$ cat config.mk
export PLATFORM = ihp-sg13g2
export DESIGN_NAME = wb_dma_writer
export DESIGN_NICKNAME = d
export VERILOG_FILES = /design/src/rtl/wb_dma_writer_pkg.sv /design/src/rtl/wb_dma_writer_burst_sizer.sv /design/src/rtl/wb_dma_writer.sv
export SDC_FILE = /design/constraint.sdc
export NUM_CORES = 1
export LEC_CHECK = 0
export ABC_AREA = 1
export BUFFER_PORTS_ARGS = -buffer_cell sg13g2_buf_2
export CORE_ASPECT_RATIO = 0.9
export CORE_UTILIZATION = 55
export DETAILED_ROUTE_END_ITERATION = 12
export GPL_TIMING_DRIVEN = 0
export PLACE_DENSITY = 0.89
export SYNTH_ARGS = -nofsm -noshare
export SYNTH_HDL_FRONTEND = slang
export SYNTH_SLANG_ARGS = --single-unit
$ cat constraint.sdc
create_clock -name WB_CLK -period 3.25 [get_ports WB_CLK]
set_input_delay 0.325 -clock WB_CLK [delete_from_list [all_inputs] [get_ports WB_CLK]]
set_output_delay 0.325 -clock WB_CLK [all_outputs]
set_load 0.05 [all_outputs]
$ cat src/rtl/wb_dma_writer_pkg.sv
// Shared encodings for the Wishbone DMA writer: FSM states and Wishbone
// cycle-type / burst-type constants.
package wb_dma_writer_pkg;

  typedef enum logic [2:0] {
    S_IDLE,
    S_WAIT_DATA,
    S_BURST,
    S_RETRY_WAIT,
    S_FINISH
  } state_t;

  localparam logic [2:0] CTI_CLASSIC = 3'b000;
  localparam logic [2:0] CTI_INCR    = 3'b010;
  localparam logic [2:0] CTI_EOB     = 3'b111;

  localparam logic [1:0] BTE_LINEAR  = 2'b00;

endpackage

$ cat src/rtl/wb_dma_writer_burst_sizer.sv
// Burst length calculator: the smallest of the burst cap, the words still
// to move, and the words left before the next 4 KiB page boundary.
module wb_burst_sizer #(
  parameter int BURST_LEN = 8
) (
  input  logic [15:0] remaining,
  input  logic [9:0]  word_ofs,
  output logic [4:0]  beats
);

  logic [10:0] to_boundary;

  // word_ofs is the word index inside the current 4 KiB page
  assign to_boundary = 11'd1024 - {1'b0, word_ofs};

  always_comb begin
    beats = 5'(BURST_LEN);
    if (to_boundary < 11'(BURST_LEN)) beats = to_boundary[4:0];
    if (remaining < 16'(beats)) beats = remaining[4:0];
  end

endmodule

$ cat src/rtl/wb_dma_writer.sv
// Wishbone master that drains a FWFT source FIFO into PCI memory space with
// incrementing bursts, retry back-off and error abort.
module wb_dma_writer
  import wb_dma_writer_pkg::*;
#(
  parameter int BURST_LEN   = 8,
  parameter int RETRY_GAP   = 4,
  parameter int RETRY_LIMIT = 15
) (
  input  logic        WB_CLK,
  input  logic        WB_RST,
  input  logic        START,
  input  logic [31:0] DST_ADDR,
  input  logic [15:0] WORD_COUNT,
  output logic        BUSY,
  output logic        DONE,
  output logic        ERROR,
  input  logic [31:0] SRC_DATA,
  input  logic [9:0]  SRC_LEVEL,
  output logic        SRC_READ,
  output logic [31:0] WBM_ADR_O,
  output logic [31:0] WBM_DAT_O,
  output logic [3:0]  WBM_SEL_O,
  output logic        WBM_CYC_O,
  output logic        WBM_STB_O,
  output logic        WBM_WE_O,
  output logic [2:0]  WBM_CTI_O,
  output logic [1:0]  WBM_BTE_O,
  input  logic        WBM_ACK_I,
  input  logic        WBM_RTY_I,
  input  logic        WBM_ERR_I
);

  localparam int RTY_W = $clog2(RETRY_LIMIT + 2);
  localparam int GAP_W = (RETRY_GAP > 1) ? $clog2(RETRY_GAP) : 1;

  state_t             state, state_nx;
  logic [29:0]        word_addr;
  logic [15:0]        remaining;
  logic [4:0]         beats;
  logic [4:0]         beat_cnt;
  logic               single;
  logic [RTY_W-1:0]   retry_cnt;
  logic [GAP_W-1:0]   gap_cnt;
  logic               error;
  logic               in_burst, level_ok, retry_exhausted;
  logic               take_ack, take_rty, take_err;
  logic               addr_lsb_unused;

  // byte-lane bits of the destination are not meaningful for word transfers
  assign addr_lsb_unused = ^DST_ADDR[1:0];

  wb_burst_sizer #(.BURST_LEN(BURST_LEN)) u_sizer (
    .remaining (remaining),
    .word_ofs  (word_addr[9:0]),
    .beats     (beats)
  );

  assign in_burst        = (state == S_BURST);
  assign level_ok        = (SRC_LEVEL >= {5'd0, beats});
  assign retry_exhausted = (retry_cnt == RTY_W'(RETRY_LIMIT));

  // termination priority is ERR > RTY > ACK; an over-limit retry becomes an error
  assign take_err = in_burst && (WBM_ERR_I || (WBM_RTY_I && retry_exhausted));
  assign take_rty = in_burst && !WBM_ERR_I && WBM_RTY_I && !retry_exhausted;
  assign take_ack = in_burst && !WBM_ERR_I && !WBM_RTY_I && WBM_ACK_I;

  always_comb begin
    state_nx = state;
    unique case (state)
      S_IDLE:       if (START) state_nx = (WORD_COUNT == 16'd0) ? S_FINISH : S_WAIT_DATA;
      S_WAIT_DATA:  if (level_ok) state_nx = S_BURST;
      S_BURST: begin
        if (take_err)      state_nx = S_FINISH;
        else if (take_rty) state_nx = S_RETRY_WAIT;
        else if (take_ack && beat_cnt == 5'd1)
          state_nx = (remaining == 16'd1) ? S_FINISH : S_WAIT_DATA;
      end
      S_RETRY_WAIT: if (gap_cnt == '0) state_nx = level_ok ? S_BURST : S_WAIT_DATA;
      S_FINISH:     state_nx = S_IDLE;
      default:      state_nx = S_IDLE;
    endcase
  end

  always_ff @(posedge WB_CLK) begin
    if (WB_RST) begin
      state     <= S_IDLE;
      beat_cnt  <= '0;
      single    <= 1'b0;
      retry_cnt <= '0;
      gap_cnt   <= '0;
      error     <= 1'b0;
    end else begin
      state <= state_nx;
      if (state == S_IDLE && START) begin
        error     <= 1'b0;
        retry_cnt <= '0;
      end
      // beat count is captured on every entry to BURST, including reissues
      if (state != S_BURST && state_nx == S_BURST) begin
        beat_cnt <= beats;
        single   <= (beats == 5'd1);
      end else if (take_ack) begin
        beat_cnt <= beat_cnt - 5'd1;
      end
      if (take_ack) begin
        retry_cnt <= '0;
      end else if (take_rty) begin
        retry_cnt <= retry_cnt + 1'b1;
        gap_cnt   <= GAP_W'(RETRY_GAP - 1);
      end
      if (state == S_RETRY_WAIT && gap_cnt != '0) gap_cnt <= gap_cnt - 1'b1;
      if (take_err) error <= 1'b1;
    end
  end

  always_ff @(posedge WB_CLK) begin
    if (state == S_IDLE && START) begin
      word_addr <= DST_ADDR[31:2];
      remaining <= WORD_COUNT;
    end else if (take_ack) begin
      word_addr <= word_addr + 30'd1;
      remaining <= remaining - 16'd1;
    end
  end

  assign WBM_CYC_O = in_burst;
  assign WBM_STB_O = in_burst;
  assign WBM_WE_O  = in_burst;
  assign WBM_SEL_O = in_burst ? 4'hF : 4'h0;
  assign WBM_ADR_O = in_burst ? {word_addr, 2'b00} : 32'd0;
  assign WBM_DAT_O = in_burst ? SRC_DATA : 32'd0;
  assign WBM_BTE_O = BTE_LINEAR;
  assign WBM_CTI_O = (!in_burst || single) ? CTI_CLASSIC :
                     (beat_cnt == 5'd1)    ? CTI_EOB : CTI_INCR;

  assign SRC_READ = take_ack;
  assign BUSY     = (state != S_IDLE);
  assign DONE     = (state == S_FINISH);
  assign ERROR    = error;

endmodule

## Word-level counts from Yosys, hierarchy flattened

Cells that the tools add are included.

- Bits in registers: 63
- Latch bits: 0
- Bits in writable memories: 0
- Bits in read-only memories: 0
- Input bits: 96
- Output and inout port bits: 80
- Word-level logic and storage cells: 87
- Memories kept: 0

- Add/subtract/negate cells: 6
- $mul: 0
- Divide/modulo/power cells: 0
- Magnitude comparators: 3
- Equal/unequal tests: 11
- Shifts and indexed selects: 0
- Muxes and demuxes: 30
- Bitwise operators: 0
- Reductions and logical operators: 29

Operators with widths:

| kind | number |
|---|---|
| $mux W32 | 2 |
| $mux W30 | 2 |
| $mux W16 | 2 |
| $add A30 B1 Y30 const B | 1 |
| $mux W3 | 10 |
| $mux W5 | 6 |
| $eq A16 B1 Y1 const B | 1 |
| $logic_not A16 Y1 | 1 |
| $lt A16 B5 Y1 | 1 |
| $sub A16 B1 Y16 const B | 1 |
| $pmux W3 S4 | 1 |
| $reduce_bool A2 Y1 | 6 |
| $logic_and A1 B1 Y1 | 11 |
| $lt A11 B4 Y1 const B | 1 |
| $sub A11 B10 Y11 const A | 1 |
| $eq A5 B1 Y1 const B | 2 |
| $ge A10 B5 Y1 | 1 |
| $eq A3 B2 Y1 const B | 3 |
| $mux W2 | 4 |
| $add A5 B1 Y5 const B | 1 |
| $eq A5 B4 Y1 const B | 1 |
| $sub A5 B1 Y5 const B | 1 |
| $logic_not A1 Y1 | 4 |
| $mux W4 | 1 |
| 12 further kinds | 14 |

## Depth between registers and ports, before layout

Gate-level depths: netlist of the first run.

- Depth in word-level cells: 12
- Mapped depth: 20
- Depth with buffers taken out: 19

## Hierarchy

A second synthesis of the first run with hierarchy kept.

- Cell total of the unflattened synthesis: 590
- Area, all modules: 7646.3 sq um

Modules (own cells, without submodules):

| module | times used | cells each | area each (sq um) | sequential area each (sq um) |
|---|---|---|---|---|
| wb_dma_writer | 1 | 544 | 7214.4 | 3086.3 |
| wb_burst_sizer | 1 | 46 | 431.8 | 0.0 |

## Least setup slack after synthesis of the first run

OpenSTA, ideal clock, no wires.

- Path kind: register -> output
- Start point: register state[2]
- End point: output WBM_CTI_O[2]
- Data arrival time: 2083 ps
- Data required time: 2925 ps
- Slack: 842 ps
- Stages on the path, launching flop included: 9
- Path buffers: 2
- Cells stage by stage: dfrbpq_1 > inv_1 > nand2_1 > nor2_1 > inv_1 > buf_1 > nor2_1 > nor2b_1 > buf_1

- Cells in the longest elaborated chain, start to end: 4

RTL lines:

| item | RTL line | source |
|---|---|---|
| start, declared | wb_dma_writer.sv:37 | `state_t state, state_nx;` |
| start signal, assigned | wb_dma_writer.sv:94 | `state <= state_nx;` |
| $eq A3 B2 Y1 | wb_dma_writer.sv:59 | `assign in_burst = (state == S_BURST);` |
| via WBM_CYC_O | wb_dma_writer.sv:24 | `output logic WBM_CYC_O,` |
| $logic_not A1 Y1 | wb_dma_writer.sv:134 | `assign WBM_CTI_O = (!in_burst \|\| single) ? CTI_CLASSIC :` |
| $logic_or A1 B1 Y1 | wb_dma_writer.sv:134 |  |
| $mux W3 | wb_dma_writer.sv:134 |  |
| end, declared | wb_dma_writer.sv:27 | `output logic [2:0] WBM_CTI_O,` |

The timed path passes the listed nets, and every way through them passes these cells.

## Final worst setup path of the first run

- Start point: register state[2]
- End point: output SRC_READ

- Cells in the longest elaborated chain, start to end: 4

RTL lines:

| item | RTL line | source |
|---|---|---|
| $eq A3 B2 Y1 | wb_dma_writer.sv:59 |  |
| $logic_and A1 B1 Y1 (3 in series) | wb_dma_writer.sv:66 | `assign take_ack = in_burst && !WBM_ERR_I && !WBM_RTY_I && WBM_ACK_I;` |
| end, declared | wb_dma_writer.sv:20 | `output logic SRC_READ,` |

No other way between the ends.

==> results.tsv, run 1 <==
metric	value	unit
sequential power share	54.1	%
post_cts resized	0	
Crit Path Max Fanout	8	
Fin Setup TNS	0	ns
final net count	999	
initial core utilization	57.6	%
Metal4 WL post-DR	1560	um
DR vias	5166	
register area share after synthesis	38.6	%
Tap Count	0	
IO Pins	176	
final setup vio count	0	
vias in the first global route	4813	
crit path launch type	flip-flop	
dpl cells	884	
switch share	25.6	%
Mapped Cells	625	
placer congestion estimate	0.530	
H-Tree Depth	4	
final WL	21800	um
I/O Buffers	168	
CTS sink cnt	63	
pin count of the biggest net entering global routing	17	
DRC	0	
failing checks	fanout limit	
Unique masters post-synth	31	
Power Density	222	nW/um2
yosys warns	1	
P&R area growth vs syn	32.3	%
Crit path required time	2.92	ns
Die Width	162	um
Logic pwr share	20.4	%
vias per cell	5.73	
fin crit period	2.63	ns
die height	149	um
crit path capture type	output port	
Synth top area share	38.6	%
Fmax	0.380	GHz
CTS tree	built	
final hold vios	0	
DP HPWL	18100	um
Psw	601	uW
initial antenna violation count	0	
Worst VDD drop	6.71	mV
CP Data Arrival Time	2.31	ns
leading area contributor after synthesis	dfrbpq_1	
post-route ant nets	0	
Worst-Margin Slew	0.324	ns
most common cell in the netlist	inv_1	
Final Non-Filler Cells	902	
Die Footprint	24200	um2
Hold Path Class	in -> reg	
Synth Flop Type	dfrbpq_1	
Worst-Skew Late Latency	0.34	ns
CTS clock-pin slew for the worst setup and hold paths	0.03	ns
Lkg Pwr	279	nW
Max Cap Viol	0	
max-fanout violation count	1	
gr usage total	11.9	%
Hold WS	0.146	ns
number of buffers created by CTS	17	
Clk network pwr share	25.5	%
Slew Limit Fails	0	
Yosys reg bits	63	
ANT cells	0	
DRT iter0 DRCs	429	
Setup Skew	0.00867	ns
Int Power	1.75	mW
root buf cell	buf_4	
Avg Inst Size Synth	12.8	um2
Metal3 wire len	9440	um
Worst slew margin	87.1	%
first-pass GRT wire length	32700	um
Finished Cell Area	10600	um2
1st-pass router iterations	5	
number of setup buffers added after CTS	0	
CTS max path bufs	2	
WL/cell	24.2	um
placed instance area	10200	um2
RSZ-0062 raised after global routing	no	
synthesized area	8000	um2
post-route clock period utilization	81.0	%
top cells by area, synth	dfrbpq_1 39%, nor2_1 6.5%, nand2_1 6.4%	
WS Path Type	reg -> out	
FP Rows	29	
final core occ	76.2	%
grt total ovfl	0	
Hold Buf Count CTS	0	
core area	13900	um2
synth cell count leaders	82 x inv_1, 72 x nor2_1, 70 x nand2_1, 63 x dfrbpq_1, 46 x nor2b_1	
share of post-route cells with drive strength above 1	24.6	%
run status	complete, but fails checks	
Metal2 Wirelength	10800	um
-- metal layers --
layer   up-vias  track usage, %  part of all wire, %
Metal1     2584               -                    -
Metal2     2304            30.7                   50
Metal3      276            18.1                   43
Metal4        2           0.608                  7.1
Metal5        -               0                0.055
-- cell type report --
type | count | area, um2
buffer | 38 | 292
clock buffer | 17 | 392
clock inverter | 1 | 5.44
fill | 616 | 3310
inverter | 83 | 454
multi-input combinational | 439 | 4150
sequential | 63 | 3090
tie | 67 | 486
timing repair buffer | 194 | 1710
-- metrics by stage --
stage	power, mW	setup slack [ns]
after floorplan	1.58	0.842
after global placement	1.71	1.25
after detailed placement	1.74	0.957
after CTS	2.34	0.611
after global routing	2.43	0.410
final	2.35	0.616
-- cell usage in the layout (no fill, tap or decap), drive strengths merged, types with 17 or more instances in the layout --
master / synthesis / layout
nor2: 79 / 79
tiehi: 1 / 63
a21oi: 35 / 35
buf: 38 / 249
nand3: 30 / 30
nor4: 17 / 17
nand2: 83 / 83
a22oi: 32 / 32
dfrbpq: 63 / 63
o21ai: 43 / 43
nor2b: 52 / 52
xnor2: 24 / 24
inv: 83 / 84
-- power groups by stage --
| stage | combinational, mW | sequential [mW] | clock, mW |
|---|---|---|---|
| floorplan | 0.324 | 1.26 | 0 |
| global placement | 0.437 | 1.27 | 0 |
| detailed placement | 0.468 | 1.28 | 0 |
| CTS | 0.473 | 1.27 | 0.602 |
| global route | 0.520 | 1.28 | 0.635 |
| finish | 0.480 | 1.27 | 0.597 |
-- registers in the layout, indices dropped and copies added (netlist names) --
name       cells
remaining     16
word_addr     30
beat_cnt       5
retry_cnt      5
single         1
state          3
gap_cnt        2
ERROR          1
-- worst max-delay path, cell delays in order (launching register included) --
cell	delay (ns)
dfrbpq_1	0.18
inv_1	0.06
nand2_1	0.05
nor2_1	0.09
buf_1	0.17
inv_1	0.07
nor2_1	0.10
nand3_1	0.08
buf_1	0.18
inv_1	0.08
buf_1	0.13
buf_1	0.22
buf_1	0.16
buf_1	0.20
buf_2	0.20
-- path summary, 6_finish.rpt --
path                 from            end  slack (ns)  depth (start not counted)
max              state[2]       SRC_READ        0.62                         14
min                WB_RST       state[0]        0.15                          2
min reg2reg  retry_cnt[4]   retry_cnt[4]        0.29                          2
max reg2reg  word_addr[0]  word_addr[29]        1.18                         12
-- cell families (layout without fill, tap and decap cells) --
| logic type | count (synthesis) | count (layout) | synth area share, % |
|---|---|---|---|
| AO/OA/AOI/OAI | 116 | 116 | 14.3 |
| XOR/XNOR | 27 | 27 | 4.90 |
| buffers and inverters | 121 | 333 | 9.32 |
| flip-flops | 63 | 63 | 38.6 |
| other | 2 | 67 | 0.181 |
| AND/OR/NAND/NOR | 296 | 296 | 32.7 |
Power figures use the tool's default switching activity.
==> inputs of run 2 (changes only) <==
ABC_AREA = 0   (was 1)
CORE_UTILIZATION = 47   (was 55)
PLACE_DENSITY = 0.82   (was 0.89)
clock period = 2.15 ns   (was 3.25 ns; I/O delays follow)
==> results.tsv, run 2 <==
metric	value	unit	change
total chip power	3.39	mW	was 2.35 mW
most frequent cells in the layout	179 x buf_2, 69 x and2_1, 63 x dfrbpq_1, 63 x tiehi, 60 x buf_1		was 168 x buf_2, 83 x inv_1, 72 x nor2_1
CTS max path bufs	2		unchanged
Metal3 wire len	9600	um	was 9440 um
share of post-route cells with drive strength above 1	25.5	%	was 24.6%
Synth top area share	39.5	%	was 38.6%
initial core utilization	49.3	%	was 57.6%
post-route ant nets	0		unchanged
Die Footprint	26900	um2	was 24200 um2
Crit path required time	2.37	ns	was 2.92 ns
number of buffers created by CTS	17		unchanged
max reg flops	30		unchanged
FF+latch area	3090	um2	unchanged
Slew Limit Fails	0		unchanged
WS Path Type	reg -> reg		was reg -> out
final net count	952		was 999
Yosys reg bits	63		unchanged
register area share after synthesis	39.5	%	was 38.6%
Synth Flop Type	dfrbpq_1		unchanged
Die Width	171	um	was 162 um
Unique masters post-synth	36		was 31
crit path launch type	flip-flop		unchanged
Worst-Margin Slew	0.284	ns	was 0.324 ns
RSZ-0062 raised after global routing	yes		was no
root buf cell	buf_4		unchanged
fin crit period	2.02	ns	
P&R area growth vs syn	34.8	%	was 32.3%
CTS sink cnt	63		unchanged
vias in the first global route	4716		was 4813
Hold Path Class	in -> reg		unchanged
vias per cell	5.67		was 5.73
Metal2 Wirelength	10500	um	was 10800 um
leading area contributor after synthesis	dfrbpq_1		unchanged
Worst VDD drop	6.05	mV	was 6.71 mV
fillcell total	831		was 616
Tap Count	0		unchanged
crit-path max cell delay	0.23	ns	was 0.22 ns
Avg Inst Size Synth	13.7	um2	was 12.8 um2
first-pass GRT wire length	31500	um	was 32700 um
Metal3 usage	16.4	%	was 18.1%
Worst slew margin	88.7	%	was 87.1%
r2r setup slk	0.13	ns	was 1.18 ns
pin count of the biggest net entering global routing	17		unchanged
Largest regs	word_addr x30, remaining x16		unchanged
WL/cell	24.7	um	was 24.2 um
run status	complete, but fails checks		unchanged
Power Density	322	nW/um2	was 222 nW/um2
failing checks	fanout limit		unchanged
I/O Buffers	168		unchanged
Top delay family on crit path	compound AO/OA/AOI/OAI gates		was buffers and inverters
CTS tree	built		unchanged
Hold WS	0.0378	ns	was 0.146 ns
post-route clock period utilization	93.8	%	
IO Pins	176		unchanged
DR vias	4849		was 5166
crit path capture type	flip-flop		was output port
Metal2 Usage GRT	26.5	%	was 30.7%
Metal4 Use GR	0.103	%	was 0.608%
DRT iter0 DRCs	364		was 429
WP buf/inv	4		was 10
Worst-Skew Late Latency	0.34	ns	about the same
crit-path cells	buf_16, buf_2, o21ai_1, and3_1, o21ai_1, a21oi_2, o21ai_1, nand4_1, a221oi_1, buf_2, buf_2, mux2_1, nor2_1		was inv_1, nand2_1, nor2_1, buf_1, inv_1, nor2_1, nand3_1, buf_1, inv_1, buf_1, buf_1, buf_1, buf_1, buf_2
synthesized area	7810	um2	was 8000 um2
DP HPWL	17300	um	was 18100 um
Biggest register	word_addr		unchanged
final WL	21100	um	was 21800 um
CTS clock-pin slew for the worst setup and hold paths	0.03	ns	about the same
most common cell after layout, fill and taps aside	buf_2		unchanged
Fmax	0.496	GHz	
core area	15900	um2	was 13900 um2
Lkg Pwr	396	nW	was 279 nW
ANT cells	0		unchanged
max-fanout violation count	1		unchanged
Metal4 WL post-DR	935	um	was 1560 um
final hold vios	0		unchanged
gr usage total	10.5	%	was 11.9%
yosys warns	1		unchanged
synth cell count leaders	69 x and2_1, 63 x dfrbpq_1, 56 x nor2_1, 56 x o21ai_1, 55 x nand2_1		was 82 x inv_1, 72 x nor2_1, 70 x nand2_1, 63 x dfrbpq_1, 46 x nor2b_1
footprint of the multi-input gates	4100	um2	was 4150 um2
final setup vio count	0		unchanged
placer congestion estimate	0.518		was 0.530
most common cell in the netlist	and2_1		was inv_1
slowest CP cell	dfrbpq_1		was buf_1
FP Rows	31		was 29
DRC	0		unchanged
Top Usage Layer GRT	Metal2		unchanged
CP Data Arrival Time	2.23	ns	was 2.31 ns
1st-pass router iterations	5		unchanged
initial antenna violation count	0		unchanged
H-Tree Depth	4		unchanged
Crit Path Max Fanout	8		unchanged
final core occ	66.4	%	was 76.2%
Setup Skew	0.0128	ns	was 0.00867 ns
die height	157	um	was 149 um
Mapped Cells	571		was 625
grt total ovfl	0		unchanged
Max Cap Viol	0		unchanged
top cells by area, synth	dfrbpq_1 40%, and2_1 8.0%, o21ai_1 6.5%		was dfrbpq_1 39%, nor2_1 6.5%, nand2_1 6.4%
[run 2: cell count changes in the layout (fill, tap and decap cells not counted), moves of 13 or more]
cell	change
a22oi_1	-18
and2_1	+69
inv_1	-49
nand2_1	-15
nand2_2	-13
nor2_1	-17
nor2b_1	-37
nor3_1	+13
o21ai_1	+13
xnor2_1	-16
[run 2: repair_timing]
action	in CTS	in global routing
pin swaps	1	7
hold buffers	0	0
setup endpoints to repair	22	32
setup buffers	1	5
resized for setup	9	12
[run 2: metal layers]
| metal | vias to the layer above | part of all wire (%) |
|---|---|---|
| Metal2 | 2173 | 50 |
| Metal1 | 2489 | - |
| Metal4 | 2 | 4.4 |
| Metal3 | 185 | 46 |
| Metal5 | - | 0.019 |
[run 2: logic make-up (layout without fill, tap and decap cells)]
family	Yosys count	in the layout	synth area share (%)
other	2	67	0.186
xor gates and xnor gates	19	19	3.53
buffers and inverters	82	301	8.08
and+or+nand+nor	283	283	32.2
DFF	63	63	39.5
AOI/OAI and AO/OA	117	117	15.3
muxes	5	5	1.16
[run 2: path summary, 6_finish.rpt]
kind	from	end	cells past startpoint
max	word_addr[1]	beat_cnt[2]	13
min	DST_ADDR[7]	word_addr[5]	3
max reg2reg	word_addr[1]	beat_cnt[2]	13
min reg2reg	retry_cnt[4]	retry_cnt[4]	2
[run 2: layout make-up]
cell class / instances / area share [%]
buffer: 47 / 4.20
clock buffer: 17 / 3.72
clock inverter: 1 / 0.0517
inverter: 34 / 1.81
multi-input combinational: 424 / 38.9
sequential: 63 / 29.3
tie: 67 / 4.62
timing repair buffer: 202 / 17.4
[run 2: stage by stage]
| step | setup slack [ns] | instances | cell area (um2) | setup TNS (ns) |
|---|---|---|---|---|
| final | 0.133 | 855 | 10500 | 0 |
| after CTS | -0.0238 | 849 | 10400 | -0.0238 |
| after detailed placement | -0.152 | 830 | 10000 | -0.563 |
| after floorplan | 0.514 | 636 | 8280 | 0 |
| after global placement | 0.198 | 804 | 9810 | 0 |
| after global routing | -0.0150 | 855 | 10500 | -0.0161 |
[run 2: power breakdown]
part	switching [mW]	internal [mW]	total, mW
clock	0.326	0.561	0.888
combinational	0.368	0.251	0.619
sequential	0.103	1.78	1.88
[run 2: tightest hold or removal path, delay by kind of cell]
family / cells / cell delay, ns
buffers and inverters: 1 / 0.06
and+or+nand+nor: 1 / 0.03
AOI/OAI and AO/OA: 1 / 0.04
==> inputs of run 3 (changes only) <==
CORE_UTILIZATION = 52   (was 47)
PLACE_DENSITY = 0.86   (was 0.82)
clock period = 2.12 ns   (was 2.15 ns; I/O delays follow)
==> results.tsv, run 3 (synthesis results as in run 2) <==
metric	value	unit	change
crit path launch type	flip-flop		unchanged
most common cell after layout, fill and taps aside	buf_2		unchanged
final WL	21300	um	was 21100 um
post-route clock period utilization	94.9	%	was 93.8%
Die Width	164	um	was 171 um
Slew Limit Fails	0		unchanged
core area	14600	um2	was 15900 um2
gr usage total	11.2	%	was 10.5%
DR vias	4933		was 4849
CTS sink cnt	63		unchanged
ANT cells	0		unchanged
DRT iter0 DRCs	393		was 364
final core occ	72.8	%	was 66.4%
first-pass GRT wire length	31600	um	was 31500 um
Tap Count	0		unchanged
max-fanout violation count	1		unchanged
Worst slew margin	87.8	%	was 88.7%
Worst VDD drop	4.75	mV	was 6.05 mV
final net count	958		was 952
Setup Skew	0.00283	ns	was 0.0128 ns
fin crit period	2.01	ns	was 2.02 ns
WL/cell	24.8	um	was 24.7 um
CTS clock-pin slew for the worst setup and hold paths	0.03	ns	about the same
Crit Path Max Fanout	8		unchanged
final hold vios	0		unchanged
post-route ant nets	0		unchanged
Reg2Reg Depth	13		unchanged
Hold Path Stages	3		unchanged
P&R area growth vs syn	35.9	%	was 34.8%
slowest CP cell	a221oi_1		was dfrbpq_1
Lkg Pwr	315	nW	was 396 nW
crit-path cells	buf_16, buf_2, o21ai_1, and3_1, o21ai_1, a21o_1, a221oi_1, nor4_1, a221oi_1, buf_2, buf_2, mux2_1, nor2_1		was buf_16, buf_2, o21ai_1, and3_1, o21ai_1, a21oi_2, o21ai_1, nand4_1, a221oi_1, buf_2, buf_2, mux2_1, nor2_1
FF+latch area	3090	um2	about the same
Hold Path Class	in -> reg		unchanged
pre-CTS setup slack	-0.118	ns	was -0.152 ns
fillcell total	704		was 831
share of post-route cells with drive strength above 1	26.0	%	was 25.5%
Worst-Skew Late Latency	0.33	ns	was 0.34 ns
run status	complete, but fails checks		unchanged
die height	151	um	was 157 um
WS Path Type	reg -> reg		unchanged
placer congestion estimate	0.539		was 0.518
1st-pass router iterations	5		unchanged
Levels on crit path	13		unchanged
CTS tree	built		unchanged
grt total ovfl	0		unchanged
number of buffers created by CTS	17		unchanged
fin worst setup slack	0.108	ns	was 0.133 ns
vias in the first global route	4649		was 4716
initial antenna violation count	0		unchanged
Fin Setup TNS	0	ns	unchanged
Top delay family on crit path	compound AO/OA/AOI/OAI gates		unchanged
CTS max path bufs	2		unchanged
Critical Path Most Common Cell	buf_2		
WP buf/inv	4		unchanged
H-Tree Depth	4		unchanged
IO Pins	176		unchanged
pin count of the biggest net entering global routing	17		unchanged
CP Data Arrival Time	2.22	ns	was 2.23 ns
final setup vio count	0		unchanged
max reg flops	30		unchanged
Power Density	325	nW/um2	was 322 nW/um2
root buf cell	buf_4		unchanged
Biggest register	word_addr		unchanged
Largest regs	word_addr x30, remaining x16		unchanged
crit-path max cell delay	0.24	ns	was 0.23 ns
I/O Buffers	168		unchanged
vias per cell	5.73		was 5.67
Worst-Margin Slew	0.307	ns	was 0.284 ns
FP Rows	30		was 31
most frequent cells in the layout	183 x buf_2, 69 x and2_1, 63 x tiehi, 63 x buf_1, 62 x dfrbpq_1		was 179 x buf_2, 69 x and2_1, 63 x dfrbpq_1, 63 x tiehi, 60 x buf_1
failing checks	fanout limit		unchanged
crit path capture type	flip-flop		unchanged
DP HPWL	17600	um	was 17300 um
Crit path required time	2.33	ns	was 2.37 ns
Fmax	0.497	GHz	was 0.496 GHz
Die Footprint	24800	um2	was 26900 um2
DRC	0		unchanged
footprint of the multi-input gates	4120	um2	was 4100 um2
initial core utilization	53.6	%	was 49.3%
Finished Cell Area	10600	um2	was 10500 um2
Max Cap Viol	0		unchanged
placed instance area	10000	um2	unchanged
-- run 3: cell types whose count changed in the layout (fill, tap and decap cells not counted), sizes merged --
cell / previous run / this run
buf: 266 / 272
-- run 3: layout make-up --
type | count | area share [%]
sequential | 63 | 29.1
timing repair buffer | 208 | 17.7
clock inverter | 1 | 0.0513
tie | 67 | 4.58
clock buffer | 17 | 3.69
buffer | 47 | 4.27
inverter | 34 | 1.76
multi-input combinational | 424 | 38.8
-- run 3: layer usage --
layer | routed length [um] | GRT usage, %
Metal4 | 1010 | 0.0889
Metal5 | 12 | 0
Metal3 | 9660 | 17.6
Metal2 | 10700 | 27.8
-- run 3: report_power, final --
| group | internal (mW) | switching [mW] | total (mW) |
|---|---|---|---|
| clock network | 0.569 | 0.337 | 0.906 |
| registers | 1.80 | 0.106 | 1.91 |
| logic | 0.258 | 0.379 | 0.637 |
-- run 3: stage by stage --
step                      cells  power [mW]  hold WS (ns)
after detailed placement    830        2.53         0.275
after global placement      804        2.48         0.269
after floorplan             636        2.30         0.255
after CTS                   850        3.45        0.0259
final                       861        3.45        0.0395
after global routing        861        3.59       0.00926
-- run 3: timing repair --
action | CTS | global route
endpoints found under the setup margin | 34 | 31
setup buffers | 2 | 10
hold buffers | 0 | 0
gates resized for setup | 14 | 14
pin swaps | 3 | 8
-- run 3: worst paths after layout --
| check | from | endpoint | slack (ns) |
|---|---|---|---|
| max | word_addr[1] | beat_cnt[2] | 0.11 |
| max reg2reg | word_addr[1] | beat_cnt[2] | 0.11 |
| min | DST_ADDR[13] | word_addr[11] | 0.04 |
| min reg2reg | retry_cnt[4] | retry_cnt[4] | 0.28 |
-- run 3: worst register-to-register path, stage by stage (launching register included) --
cell	delay (ns)
dfrbpq_1	0.21
buf_16	0.09
buf_2	0.12
o21ai_1	0.13
and3_1	0.15
o21ai_1	0.08
a21o_1	0.16
a221oi_1	0.24
nor4_1	0.09
a221oi_1	0.16
buf_2	0.12
buf_2	0.11
mux2_1	0.17
nor2_1	0.06
